==> config.mk <==
export PLATFORM = asap7
export DESIGN_NAME = mem_stage_flat
export DESIGN_NICKNAME = d
export VERILOG_FILES = /design/src/rtl/mem_stage_if.sv /design/src/rtl/mem_stage.sv /design/src/flat_wrapper.sv
export SDC_FILE = /design/constraint.sdc
export NUM_CORES = 1
export LEC_CHECK = 0
export BUFFER_PORTS_ARGS = -buffer_cell BUFx2_ASAP7_75t_R
export CAP_MARGIN = 20
export CORE_MARGIN = 2
export CORE_UTILIZATION = 40
export CORNER = TC
export CTS_CLUSTER_DIAMETER = 5
export DETAILED_ROUTE_END_ITERATION = 12
export PLACE_DENSITY_LB_ADDON = 0.25
export SLEW_MARGIN = 20
export SYNTH_ARGS = -nofsm -noshare
export SYNTH_HDL_FRONTEND = slang
export SYNTH_SLANG_ARGS = --single-unit
==> constraint.sdc <==
# times in ps, capacitances in fF
create_clock -name clk -period 872 [get_ports clk]
set_input_delay 87.2 -clock clk [delete_from_list [all_inputs] [get_ports clk]]
set_output_delay 87.2 -clock clk [all_outputs]
set_load 1 [all_outputs]
==> src/rtl/mem_stage_if.sv <==
// EX/WB/data-SRAM signal bundle of the MEM stage; master is the stage itself,
// slave is whatever surrounds it (EX, WB and the data SRAM port).
interface mem_stage_if;
    logic        left_valid;
    logic        left_ready;
    logic [31:0] ex_pc;
    logic [31:0] ex_inst;
    logic [31:0] ex_result;
    logic [31:0] ex_wdata;
    logic [3:0]  ex_mem_op;
    logic        ex_wreg_en;
    logic [4:0]  ex_wreg_index;
    logic        ex_is_break;
    logic [10:0] ex_excp_bus;
    logic        flush;
    logic        right_valid;
    logic        right_ready;
    logic [103:0] mem_ctrl_bus;
    logic [10:0] mem_excp_bus;
    logic [37:0] mem_bypass;
    logic        mem_load_pending;
    logic        data_req;
    logic        data_wr;
    logic [1:0]  data_size;
    logic [3:0]  data_wstrb;
    logic [31:0] data_addr;
    logic [31:0] data_wdata;
    logic        data_addr_ok;
    logic [31:0] data_rdata;
    logic        data_data_ok;

    modport master (
        input  left_valid, ex_pc, ex_inst, ex_result, ex_wdata, ex_mem_op, ex_wreg_en,
               ex_wreg_index, ex_is_break, ex_excp_bus, flush, right_ready,
               data_addr_ok, data_rdata, data_data_ok,
        output left_ready, right_valid, mem_ctrl_bus, mem_excp_bus, mem_bypass,
               mem_load_pending, data_req, data_wr, data_size, data_wstrb, data_addr, data_wdata
    );

    modport slave (
        output left_valid, ex_pc, ex_inst, ex_result, ex_wdata, ex_mem_op, ex_wreg_en,
               ex_wreg_index, ex_is_break, ex_excp_bus, flush, right_ready,
               data_addr_ok, data_rdata, data_data_ok,
        input  left_ready, right_valid, mem_ctrl_bus, mem_excp_bus, mem_bypass,
               mem_load_pending, data_req, data_wr, data_size, data_wstrb, data_addr, data_wdata
    );
endinterface

==> src/rtl/mem_stage.sv <==
// MEM pipeline stage: issues split-transaction SRAM load/store, formats load data, hands off to WB.
// Latency: non-mem op 1 cycle to WB-visible, mem op >= 3 cycles (REQ, WAIT, DONE).
// Backpressure: holds DONE while right_ready=0; MEM_ALE_CHECK_EN adds misalignment exceptions.
module mem_stage #(
    parameter logic [31:0] RESET_PC = 32'h1c000000
) (
    input  logic        clk,
    input  logic        reset,
    mem_stage_if.master bus
);
    typedef enum logic [2:0] {IDLE, REQ, WAIT, DONE, CANCEL} state_t;

    localparam logic [3:0] OP_LD_B  = 4'd1;
    localparam logic [3:0] OP_LD_H  = 4'd2;
    localparam logic [3:0] OP_LD_W  = 4'd3;
    localparam logic [3:0] OP_ST_B  = 4'd4;
    localparam logic [3:0] OP_ST_H  = 4'd5;
    localparam logic [3:0] OP_ST_W  = 4'd6;
    localparam logic [3:0] OP_LD_BU = 4'd7;
    localparam logic [3:0] OP_LD_HU = 4'd8;

    function automatic logic op_is_load(input logic [3:0] op);
        return (op == OP_LD_B) || (op == OP_LD_H) || (op == OP_LD_W) ||
               (op == OP_LD_BU) || (op == OP_LD_HU);
    endfunction

    function automatic logic op_is_store(input logic [3:0] op);
        return (op == OP_ST_B) || (op == OP_ST_H) || (op == OP_ST_W);
    endfunction

    state_t      state_q, state_d;
    logic [31:0] pc_q, inst_q, result_q, wdata_q;
    logic [3:0]  op_q;
    logic        wreg_en_q, is_break_q;
    logic [4:0]  wreg_index_q;
    logic [10:0] excp_q;

    logic        in_store, in_mem, in_misalign, issue, left_ready_int, capture;
    logic [7:0]  rd_byte;
    logic [15:0] rd_half;
    logic [31:0] load_fmt, st_wdata;
    logic [3:0]  st_wstrb;
    logic [1:0]  st_size;

    assign in_store = op_is_store(bus.ex_mem_op);
    assign in_mem   = op_is_load(bus.ex_mem_op) | in_store;

`ifdef MEM_ALE_CHECK_EN
    always_comb begin
        in_misalign = 1'b0;
        case (bus.ex_mem_op)
            OP_LD_H, OP_LD_HU, OP_ST_H: in_misalign = bus.ex_result[0];
            OP_LD_W, OP_ST_W:           in_misalign = |bus.ex_result[1:0];
            default:                    in_misalign = 1'b0;
        endcase
    end
`else
    assign in_misalign = 1'b0;
`endif

    // Excepted or misaligned instructions bypass the SRAM and go straight to DONE.
    assign issue          = in_mem & ~bus.ex_excp_bus[0] & ~in_misalign;
    assign left_ready_int = ~bus.flush & ((state_q == IDLE) | ((state_q == DONE) & bus.right_ready));
    assign capture        = bus.left_valid & left_ready_int;

    always_ff @(posedge clk or negedge reset) begin
        if (!reset) begin
            state_q <= IDLE;
        end else begin
            state_q <= state_d;
        end
    end

    always_comb begin
        state_d = state_q;
        case (state_q)
            IDLE: begin
                if (capture) state_d = issue ? REQ : DONE;
            end
            REQ: begin
                // An accepted request must still be drained even if flushed.
                if (bus.flush)             state_d = bus.data_addr_ok ? CANCEL : IDLE;
                else if (bus.data_addr_ok) state_d = WAIT;
            end
            WAIT: begin
                if (bus.data_data_ok) state_d = bus.flush ? IDLE : DONE;
                else if (bus.flush)   state_d = CANCEL;
            end
            DONE: begin
                if (bus.flush)            state_d = IDLE;
                else if (bus.right_ready) state_d = capture ? (issue ? REQ : DONE) : IDLE;
            end
            CANCEL: begin
                if (bus.data_data_ok) state_d = IDLE;
            end
            default: state_d = IDLE;
        endcase
    end

    always_ff @(posedge clk or negedge reset) begin
        if (!reset) begin
            pc_q         <= RESET_PC;
            inst_q       <= 32'h0;
            result_q     <= 32'h0;
            wdata_q      <= 32'h0;
            op_q         <= 4'h0;
            wreg_en_q    <= 1'b0;
            wreg_index_q <= 5'h0;
            is_break_q   <= 1'b0;
            excp_q       <= 11'h0;
        end else if (capture) begin
            pc_q         <= bus.ex_pc;
            inst_q       <= bus.ex_inst;
            result_q     <= bus.ex_result;
            wdata_q      <= bus.ex_wdata;
            op_q         <= bus.ex_mem_op;
            wreg_en_q    <= bus.ex_wreg_en & ~in_store & ~in_misalign;
            wreg_index_q <= bus.ex_wreg_index;
            is_break_q   <= bus.ex_is_break;
            excp_q       <= {bus.ex_excp_bus[10:1], bus.ex_excp_bus[0] | in_misalign};
        end else if ((state_q == WAIT) && bus.data_data_ok && op_is_load(op_q)) begin
            result_q     <= load_fmt;
        end
    end

    always_comb begin
        rd_byte = bus.data_rdata[7:0];
        case (result_q[1:0])
            2'd1:    rd_byte = bus.data_rdata[15:8];
            2'd2:    rd_byte = bus.data_rdata[23:16];
            2'd3:    rd_byte = bus.data_rdata[31:24];
            default: rd_byte = bus.data_rdata[7:0];
        endcase
        rd_half = result_q[1] ? bus.data_rdata[31:16] : bus.data_rdata[15:0];
        case (op_q)
            OP_LD_B:  load_fmt = {{24{rd_byte[7]}}, rd_byte};
            OP_LD_BU: load_fmt = {24'h0, rd_byte};
            OP_LD_H:  load_fmt = {{16{rd_half[15]}}, rd_half};
            OP_LD_HU: load_fmt = {16'h0, rd_half};
            default:  load_fmt = bus.data_rdata;
        endcase
    end

    always_comb begin
        st_size  = 2'd2;
        st_wstrb = 4'h0;
        st_wdata = 32'h0;
        case (op_q)
            OP_LD_B, OP_LD_BU: st_size = 2'd0;
            OP_LD_H, OP_LD_HU: st_size = 2'd1;
            OP_ST_B: begin
                st_size  = 2'd0;
                st_wstrb = 4'b0001 << result_q[1:0];
                st_wdata = {4{wdata_q[7:0]}};
            end
            OP_ST_H: begin
                st_size  = 2'd1;
                st_wstrb = result_q[1] ? 4'b1100 : 4'b0011;
                st_wdata = {2{wdata_q[15:0]}};
            end
            OP_ST_W: begin
                st_wstrb = 4'hF;
                st_wdata = wdata_q;
            end
            default: st_size = 2'd2;
        endcase
    end

    assign bus.left_ready       = left_ready_int;
    assign bus.right_valid      = (state_q == DONE);
    assign bus.mem_ctrl_bus     = {is_break_q, bus.right_valid, wreg_index_q, wreg_en_q,
                                   inst_q, pc_q, result_q};
    assign bus.mem_excp_bus     = excp_q;
    assign bus.mem_bypass       = {result_q, wreg_index_q, wreg_en_q & (state_q == DONE)};
    assign bus.mem_load_pending = op_is_load(op_q) & ((state_q == REQ) | (state_q == WAIT));

    assign bus.data_req   = (state_q == REQ);
    assign bus.data_wr    = bus.data_req & op_is_store(op_q);
    assign bus.data_size  = bus.data_req ? st_size  : 2'd0;
    assign bus.data_wstrb = bus.data_req ? st_wstrb : 4'h0;
    assign bus.data_addr  = bus.data_req ? result_q : 32'h0;
    assign bus.data_wdata = bus.data_req ? st_wdata : 32'h0;
endmodule

==> src/flat_wrapper.sv <==
// flat-port wrapper written by rule: the top's interface ports become plain ports
module mem_stage_flat 
#(
    parameter logic [31:0] RESET_PC = 32'h1c000000
)
  (clk, reset, bus_left_valid, bus_ex_pc, bus_ex_inst, bus_ex_result, bus_ex_wdata, bus_ex_mem_op, bus_ex_wreg_en, bus_ex_wreg_index, bus_ex_is_break, bus_ex_excp_bus, bus_flush, bus_right_ready, bus_data_addr_ok, bus_data_rdata, bus_data_data_ok, bus_left_ready, bus_right_valid, bus_mem_ctrl_bus, bus_mem_excp_bus, bus_mem_bypass, bus_mem_load_pending, bus_data_req, bus_data_wr, bus_data_size, bus_data_wstrb, bus_data_addr, bus_data_wdata);
  mem_stage_if bus_i ();
  input  logic clk;
  input  logic reset;
  input wire logic [$bits(bus_i.left_valid)-1:0] bus_left_valid;
  input wire logic [$bits(bus_i.ex_pc)-1:0] bus_ex_pc;
  input wire logic [$bits(bus_i.ex_inst)-1:0] bus_ex_inst;
  input wire logic [$bits(bus_i.ex_result)-1:0] bus_ex_result;
  input wire logic [$bits(bus_i.ex_wdata)-1:0] bus_ex_wdata;
  input wire logic [$bits(bus_i.ex_mem_op)-1:0] bus_ex_mem_op;
  input wire logic [$bits(bus_i.ex_wreg_en)-1:0] bus_ex_wreg_en;
  input wire logic [$bits(bus_i.ex_wreg_index)-1:0] bus_ex_wreg_index;
  input wire logic [$bits(bus_i.ex_is_break)-1:0] bus_ex_is_break;
  input wire logic [$bits(bus_i.ex_excp_bus)-1:0] bus_ex_excp_bus;
  input wire logic [$bits(bus_i.flush)-1:0] bus_flush;
  input wire logic [$bits(bus_i.right_ready)-1:0] bus_right_ready;
  input wire logic [$bits(bus_i.data_addr_ok)-1:0] bus_data_addr_ok;
  input wire logic [$bits(bus_i.data_rdata)-1:0] bus_data_rdata;
  input wire logic [$bits(bus_i.data_data_ok)-1:0] bus_data_data_ok;
  output wire logic [$bits(bus_i.left_ready)-1:0] bus_left_ready;
  output wire logic [$bits(bus_i.right_valid)-1:0] bus_right_valid;
  output wire logic [$bits(bus_i.mem_ctrl_bus)-1:0] bus_mem_ctrl_bus;
  output wire logic [$bits(bus_i.mem_excp_bus)-1:0] bus_mem_excp_bus;
  output wire logic [$bits(bus_i.mem_bypass)-1:0] bus_mem_bypass;
  output wire logic [$bits(bus_i.mem_load_pending)-1:0] bus_mem_load_pending;
  output wire logic [$bits(bus_i.data_req)-1:0] bus_data_req;
  output wire logic [$bits(bus_i.data_wr)-1:0] bus_data_wr;
  output wire logic [$bits(bus_i.data_size)-1:0] bus_data_size;
  output wire logic [$bits(bus_i.data_wstrb)-1:0] bus_data_wstrb;
  output wire logic [$bits(bus_i.data_addr)-1:0] bus_data_addr;
  output wire logic [$bits(bus_i.data_wdata)-1:0] bus_data_wdata;
  assign bus_i.left_valid = bus_left_valid;
  assign bus_i.ex_pc = bus_ex_pc;
  assign bus_i.ex_inst = bus_ex_inst;
  assign bus_i.ex_result = bus_ex_result;
  assign bus_i.ex_wdata = bus_ex_wdata;
  assign bus_i.ex_mem_op = bus_ex_mem_op;
  assign bus_i.ex_wreg_en = bus_ex_wreg_en;
  assign bus_i.ex_wreg_index = bus_ex_wreg_index;
  assign bus_i.ex_is_break = bus_ex_is_break;
  assign bus_i.ex_excp_bus = bus_ex_excp_bus;
  assign bus_i.flush = bus_flush;
  assign bus_i.right_ready = bus_right_ready;
  assign bus_i.data_addr_ok = bus_data_addr_ok;
  assign bus_i.data_rdata = bus_data_rdata;
  assign bus_i.data_data_ok = bus_data_data_ok;
  assign bus_left_ready = bus_i.left_ready;
  assign bus_right_valid = bus_i.right_valid;
  assign bus_mem_ctrl_bus = bus_i.mem_ctrl_bus;
  assign bus_mem_excp_bus = bus_i.mem_excp_bus;
  assign bus_mem_bypass = bus_i.mem_bypass;
  assign bus_mem_load_pending = bus_i.mem_load_pending;
  assign bus_data_req = bus_i.data_req;
  assign bus_data_wr = bus_i.data_wr;
  assign bus_data_size = bus_i.data_size;
  assign bus_data_wstrb = bus_i.data_wstrb;
  assign bus_data_addr = bus_i.data_addr;
  assign bus_data_wdata = bus_i.data_wdata;
  mem_stage #(.RESET_PC(RESET_PC)) u_core (.clk(clk), .reset(reset), .bus(bus_i));
endmodule
==> impl_metrics.json, run 1 <==
{
  "numCtsBuffers": 17,
  "cts_resized": 0,
  "grt_overflow_total": 0,
  "criticalPathCategory": "flop to primary output",
  "cts_setup_buffers": 0,
  "power_leakage_uw": 0.1188,
  "max_freq_mhz": 1602,
  "fin_cells": 1574,
  "h-tree-depth": 4,
  "seq_power_share": 0.327,
  "slew_headroom": 0.1832,
  "cts_tree": "done",
  "num_vias": 11120,
  "drtAntennaViolNets": 0,
  "cpPeakStageDelay_ps": 94,
  "ir_worst_vdd_mv": 2.124,
  "drt_iter0_drc": 413,
  "ys_seq_elements": 153,
  "p_switching_uw": 498.9,
  "coreArea_um2": 309.9,
  "grt_max_degree": 92,
  "postPlaceCellArea_um2": 159.1,
  "startpoint_type": "flop",
  "worstPathCellList": "INVx1 -> OR3x1 -> INVx2 -> AND2x4 -> OAI21x1 -> INVx2 -> OA21x2 -> BUFx2",
  "worst_pin_slew_ps": 261.4,
  "ios": 417,
  "syn-mean-instance-area_um2": 0.1331,
  "powerDensity_nw_per_um2": 7638,
  "skew_ps": 5.199,
  "post-place-ws_ps": 337.1,
  "clock_latency_ps": 85,
  "avgViaCountPerCell": 7.062,
  "ys_types": 40,
  "hpwl_um": 3212,
  "p_int_uw": 756.2,
  "cts_hold_buffers": 0,
  "diodes": 0,
  "rsz0062_at_grt": "false",
  "die_w_um": 21.76,
  "switching_share": 0.3974,
  "period_minus_slack_ps": 624.3,
  "numPlacedInstances": 1541,
  "hold_violations": 0,
  "critPathMaxFanout": 37,
  "wirelength_um": 4166,
  "yosys_warnings": 1,
  "grt_pass1_vias": 9855,
  "crit_required_ps": 785,
  "drive_above_1_share": 0.4100,
  "yosysSeqAreaShare": 0.4596,
  "final.setup.tns_ps": 0,
  "wl_per_cell_um": 2.647,
  "cts.clk_slew.worst_paths_ps": 18,
  "gp_congestion": 0.5808,
  "drv_cap": 0,
  "first_pass_iters": 4,
  "path_common_cell": "INVx2",
  "end_kind": "primary output",
  "dieHeight_um": 21.76,
  "rows": 65,
  "cp.arrival_ps": 537,
  "stdcell_area_um2": 164.3,
  "power_frac_clock": 0.145,
  "hold_path.class": "input port to asynchronous set/reset pin",
  "start_util": 0.4072,
  "grt_pass1_wl_um": 6051,
  "fin_ws_ps": 247.7,
  "syn_inst": 948,
  "setup_violations": 0,
  "nets": 1621,
  "dieArea_um2": 473.5,
  "status": "finished clean",
  "slowest_stage": "DFFASRHQNx1",
  "final.period_utilization": 0.7159,
  "cts_sinks": 153,
  "combPwrFrac": 0.528,
  "ctsLongestPathBuffers": 2,
  "fin_hold_ws_ps": 12.28,
  "port-buffer-count": 416,
  "area_growth_pct": 30.24,
  "synth_area_um2": 126.2,
  "cts_root_buf": "BUFx4",
  "drc_errors": 0,
  "final-max-slew-violation-count": 0,
  "track_usage": 0.1025
}
==> per-layer routing <==
metal / vias to the layer above / routed length, um / track usage / part of all wire
M1: 3975 / - / - / -
M2: 5876 / 1399 / 0.2064 / 0.34
M5: 6 / 357 / 0.05446 / 0.086
M4: 303 / 614 / 0.06278 / 0.15
M7: - / 0 / 0 / 0
M3: 955 / 1793 / 0.1850 / 0.43
M6: 0 / 1 / 0.0002577 / 0.00024
==> flip-flops by register name (all words and copies together) (netlist names) <==
register                 flops
u_core.wreg_en_q             1
u_core.wreg_index_q          5
u_core.pc_q                 32
u_core.is_break_q            1
u_core.result_q             32
u_core.inst_q               32
u_core.bus.mem_excp_bus     11
u_core.op_q                  4
u_core.state_q               3
u_core.wdata_q              32
==> layout by cell type, fill, tap and decap left out, drive strengths merged, types with 11 or more instances in the layout <==
cell | netlist | routed
OA211 | 11 | 11
AO221 | 15 | 15
NOR2 | 50 | 50
NAND2 | 21 | 21
TIEHI | 1 | 153
AND3 | 98 | 98
AND2 | 59 | 59
INV | 142 | 153
OAI22 | 17 | 17
AO22 | 13 | 13
OR3 | 13 | 13
OA21 | 41 | 41
DFFASRHQN | 153 | 153
AO21 | 146 | 146
BUF | 111 | 443
AO32 | 24 | 24
==> worst paths after layout <==
check	from	end	slack [ps]	cells after the start
worst min-delay path	reset	u_core.pc_q[20]	12	1
min in group clk	bus_ex_wdata[27]	u_core.wdata_q[27]	21	2
worst max-delay path	u_core.state_q[2]	bus_data_wstrb[2]	248	8
max in group asynchronous	reset	u_core.pc_q[27]	650	2
worst max register to register	u_core.state_q[0]	u_core.result_q[18]	365	7
worst min register to register	u_core.inst_q[17]	u_core.inst_q[17]	69	2
==> power by group through the flow <==
stage | registers, uW | logic, uW | clock network, uW
4_1_cts | 411 | 667 | 184
6_report | 411 | 663 | 182
3_3_place_gp | 414 | 661 | 0
5_1_grt | 417 | 700 | 191
2_1_floorplan | 388 | 527 | 0
3_5_place_dp | 416 | 665 | 0
==> layout make-up <==
type	instances	area, um^2
tie cells	153	6.692
well taps	130	3.791
repair buffers	424	31.23
multi-input cells	541	53.39
clock buffers	19	3.616
inverters	142	6.269
fillers	1805	145.6
clock inverters	12	1.356
flip-flops and latches	153	58.00
==> cells by family after synthesis <==
kind of cell,after synthesis,share of synthesized area
buffers and inverters,253,0.1170
flip-flops,153,0.4596
other,1,0.0003466
adder cells (fa/ha/maj),1,0.001040
XOR/XNOR,3,0.003928
AND/OR/NAND/NOR,250,0.1769
AO/OA/AOI/OAI,287,0.2411
==> metrics by stage <==
| step | total power (uW) | util |
|---|---|---|
| after floorplan | 914.7 | - |
| after global placement | 1076 | 0.5133 |
| after detailed placement | 1080 | 0.5133 |
| after CTS | 1262 | 0.5294 |
| after global routing | 1307 | 0.5303 |
| final | 1255 | 0.5303 |
==> synthesized netlist by cell type <==
| cell | count | share of area |
|---|---|---|
| AO32x1 | 24 | 0.022 |
| AND5x1 | 2 | 0.0018 |
| AOI21x1 | 5 | 0.0046 |
| XNOR2x2 | 1 | 0.0013 |
| AO22x1 | 9 | 0.0094 |
| XOR2x1 | 1 | 0.0014 |
| NAND3x1 | 1 | 0.0013 |
| OA22x2 | 1 | 0.0012 |
| AND2x2 | 57 | 0.040 |
| OR4x1 | 1 | 0.00081 |
| BUFx6f | 2 | 0.0023 |
| DFFASRHQNx1 | 153 | 0.46 |
| TIEHIx1 | 1 | 0.00035 |
| AO22x2 | 4 | 0.0046 |
| NOR2x1 | 50 | 0.035 |
| OR2x2 | 1 | 0.00069 |
| AND3x1 | 98 | 0.068 |
| NAND2x1 | 19 | 0.013 |
| INVx1 | 138 | 0.048 |
| AND2x4 | 2 | 0.0023 |
| AO21x1 | 146 | 0.10 |
| MAJx2 | 1 | 0.0010 |
| BUFx4f | 3 | 0.0028 |
| AND4x1 | 4 | 0.0032 |
| OR3x1 | 12 | 0.0083 |
| XOR2x2 | 1 | 0.0013 |
| NAND2x2 | 2 | 0.0023 |
| AO222x2 | 1 | 0.0014 |
| AOI22x1 | 1 | 0.0012 |
| OR3x2 | 1 | 0.00081 |
| OAI21x1 | 4 | 0.0037 |
| AO221x1 | 15 | 0.017 |
| BUFx3 | 9 | 0.0062 |
| OAI22x1 | 17 | 0.020 |
| BUFx2 | 97 | 0.056 |
| INVx2 | 4 | 0.0018 |
| OA222x2 | 7 | 0.0097 |
| OA21x2 | 41 | 0.033 |
| OA31x2 | 1 | 0.0017 |
| OA211x2 | 11 | 0.010 |
==> worst max-delay path, delay by kind of cell, from the launching register on <==
kind,cells,cell delay [ps]
AOI/OAI and AO/OA,2,82
buffers and inverters,4,151
DFF,1,94
and+or+nand+nor,2,115
(Power assumes the default switching activity.)
==> run 2, diff against run 1 <==
--- a/config.mk
+++ b/config.mk
@@ -5,6 +5,7 @@
 export SDC_FILE = /design/constraint.sdc
 export NUM_CORES = 1
 export LEC_CHECK = 0
+export ABC_AREA = 1
 export BUFFER_PORTS_ARGS = -buffer_cell BUFx2_ASAP7_75t_R
 export CAP_MARGIN = 20
 export CORE_MARGIN = 2
==> constraint.sdc (replaced) <==
# times in ps, capacitances in fF
create_clock -name clk -period 620 [get_ports clk]
set_input_delay 62 -clock clk [delete_from_list [all_inputs] [get_ports clk]]
set_output_delay 62 -clock clk [all_outputs]
set_load 1 [all_outputs]
==> impl_metrics.json, run 2 <==
{
  "status": "finished clean",
  "nets": 1966,
  "slowest_stage": "INVx1",
  "rows": 70,
  "wirelength_um": 4635,
  "max_freq_mhz": 1826,
  "ys_seq_elements": 153,
  "final-max-slew-violation-count": 0,
  "cts_resized": 0,
  "final.period_utilization": 0.8834,
  "worst_pin_slew_ps": 242.7,
  "fin_cells": 1930,
  "cp.depth": 5,
  "cts_root_buf": "BUFx4",
  "route.m3.wl_um": 2149,
  "post-place-ws_ps": 164.7,
  "skew_ps": 6.091,
  "drive_above_1_share": 0.4307,
  "numPlacedInstances": 1775,
  "drt_iter0_drc": 235,
  "yosysSeqAreaShare": 0.3980,
  "yosysMostFrequentCell": "INVx1",
  "fin_hold_ws_ps": 7.191,
  "critPathBufInv": 3,
  "hold_path.class": "input port to asynchronous set/reset pin",
  "final.setup.tns_ps": 0,
  "powerDensity_nw_per_um2": 9998,
  "synth_top_cell_by_area": "DFFASRHQNx1",
  "drv_cap": 0,
  "grt_pass1_vias": 11690,
  "cp.arrival_ps": 486,
  "synth_area_leaders": "DFFASRHQNx1, AND2x2, AO21x1",
  "end_kind": "primary output",
  "synth_area_um2": 145.7,
  "syn_inst": 1157,
  "h-tree-depth": 4,
  "coreArea_um2": 359.3,
  "syn-mean-instance-area_um2": 0.1259,
  "async_flop_share": 1.000,
  "wl_per_cell_um": 2.402,
  "yosysTopAreaCellShare": 0.3980,
  "cts_tree": "done",
  "hpwl_um": 3603,
  "ir_worst_vdd_mv": 3.260,
  "numCtsBuffers": 17,
  "cts_setup_buffers": 0,
  "drtAntennaViolNets": 0,
  "grt_max_degree": 123,
  "ys_types": 35,
  "ctsLongestPathBuffers": 2,
  "area_growth_pct": 33.73,
  "fin_ws_ps": 72.28,
  "fillCellCount": 2010,
  "synth_commonest_cells": "INVx1, DFFASRHQNx1, AND2x2",
  "total_power_uw": 1948,
  "yosys_warnings": 1,
  "track_usage": 0.1034,
  "drc_errors": 0,
  "final_common_cell": "BUFx2",
  "ios": 417,
  "rsz0062_at_grt": "false",
  "start_util": 0.4056,
  "startpoint_type": "flop",
  "avgViaCountPerCell": 6.310,
  "worstPathCellList": "INVx2 -> NAND3x1 -> INVx1 -> AO32x1 -> BUFx2",
  "criticalPathCategory": "flop to primary output",
  "crit_required_ps": 558,
  "diodes": 0,
  "final_cell_mix": "BUFx2, INVx1, DFFASRHQNx1, TIEHIx1, AND2x2",
  "period_minus_slack_ps": 547.7,
  "grt_overflow_total": 0,
  "grt_pass1_wl_um": 6879,
  "synthFlopType": "DFFASRHQNx1",
  "m2_length_um": 1611,
  "cts_hold_buffers": 119,
  "reg2reg_depth": 8,
  "cts_sinks": 153,
  "num_vias": 12180,
  "cts.clk_slew.worst_paths_ps": 19,
  "gp_congestion": 0.6035,
  "clock_latency_ps": 87,
  "cpPeakStageDelay_ps": 105,
  "power_leakage_uw": 0.1418,
  "slew_headroom": 0.2416,
  "first_pass_iters": 3,
  "port-buffer-count": 416,
  "hold_violations": 0,
  "die_w_um": 23.09,
  "critPathMaxFanout": 16,
  "routed-wl-m4_um": 480,
  "dieArea_um2": 533.0,
  "dieHeight_um": 23.09,
  "cp_top_family": "buffers and inverters",
  "setup_violations": 0
}
-- run 2: cell count changes in the layout (fill, tap and decap cells not counted), sizes merged, moves of 33 or more --
cell / before / now
AND2: 59 / 132
NAND2: 21 / 108
NAND3: 1 / 34
OAI21: 4 / 66
AND3: 98 / 5
INV: 153 / 211
BUF: 443 / 575
NOR2: 50 / 105
-- run 2: through the flow --
stage                     area (um^2)  utilization
after floorplan                 152.4            -
after global placement          179.8       0.5004
after detailed placement        179.8       0.5004
after CTS                       194.0       0.5399
after global routing            194.9       0.5424
final                           194.9       0.5424
-- run 2: final timing paths --
kind                                 startpoint                endpoint  slack [ps]
min                                       reset       u_core.inst_q[28]           7
max                           u_core.state_q[0]       bus_data_wstrb[2]          72
max reg2reg                      u_core.op_q[1]     u_core.result_q[13]         180
min in group clk           bus_ex_wreg_index[2]  u_core.wreg_index_q[2]           9
max in group asynchronous                 reset       u_core.wdata_q[0]         497
min reg2reg                    u_core.wreg_en_q        u_core.wreg_en_q          63
-- run 2: per-layer routing --
metal  part of all wire  GRT usage
M3                 0.46     0.2048
M4                 0.10    0.04396
M7                    0          0
M2                 0.35     0.2071
M5                0.085    0.05211
M6                    0          0
-- run 2: layout make-up --
class / instances / area (um^2) / share of cell area
clock buffers: 22 / 4.097 / 0.02103
clock inverters: 10 / 1.429 / 0.007333
inverters: 203 / 9.054 / 0.04646
multi-input cells: 696 / 70.17 / 0.3601
flip-flops and latches: 153 / 58.00 / 0.2976
well taps: 140 / 4.082 / 0.02095
tie cells: 153 / 6.692 / 0.03434
repair buffers: 553 / 41.33 / 0.2121
-- run 2: cell families after synthesis --
family                 Yosys count  synth area share
flip-flops                     153            0.3980
buffers and inverters          307            0.1201
other                            1         0.0003002
AO/OA/AOI/OAI                  268            0.1883
AND/OR/NAND/NOR                428            0.2933
-- run 2: report_power, final --
part / switching, uW / internal [uW] / total [uW]
Clock: 127 / 144 / 271
Combinational: 628 / 502 / 1130
Sequential: 77.2 / 471 / 548
Total: 832 / 1120 / 1950
-- run 2: worst reg2reg max path: stages (launching register included) --
cell and delay, ps:
DFFASRHQNx1 76, INVx1 23, NOR2x1 17, NAND2x1 68, NAND2x1 62, NOR2x1 93
AND2x2 47, NOR3x1 13, OAI21x1 18
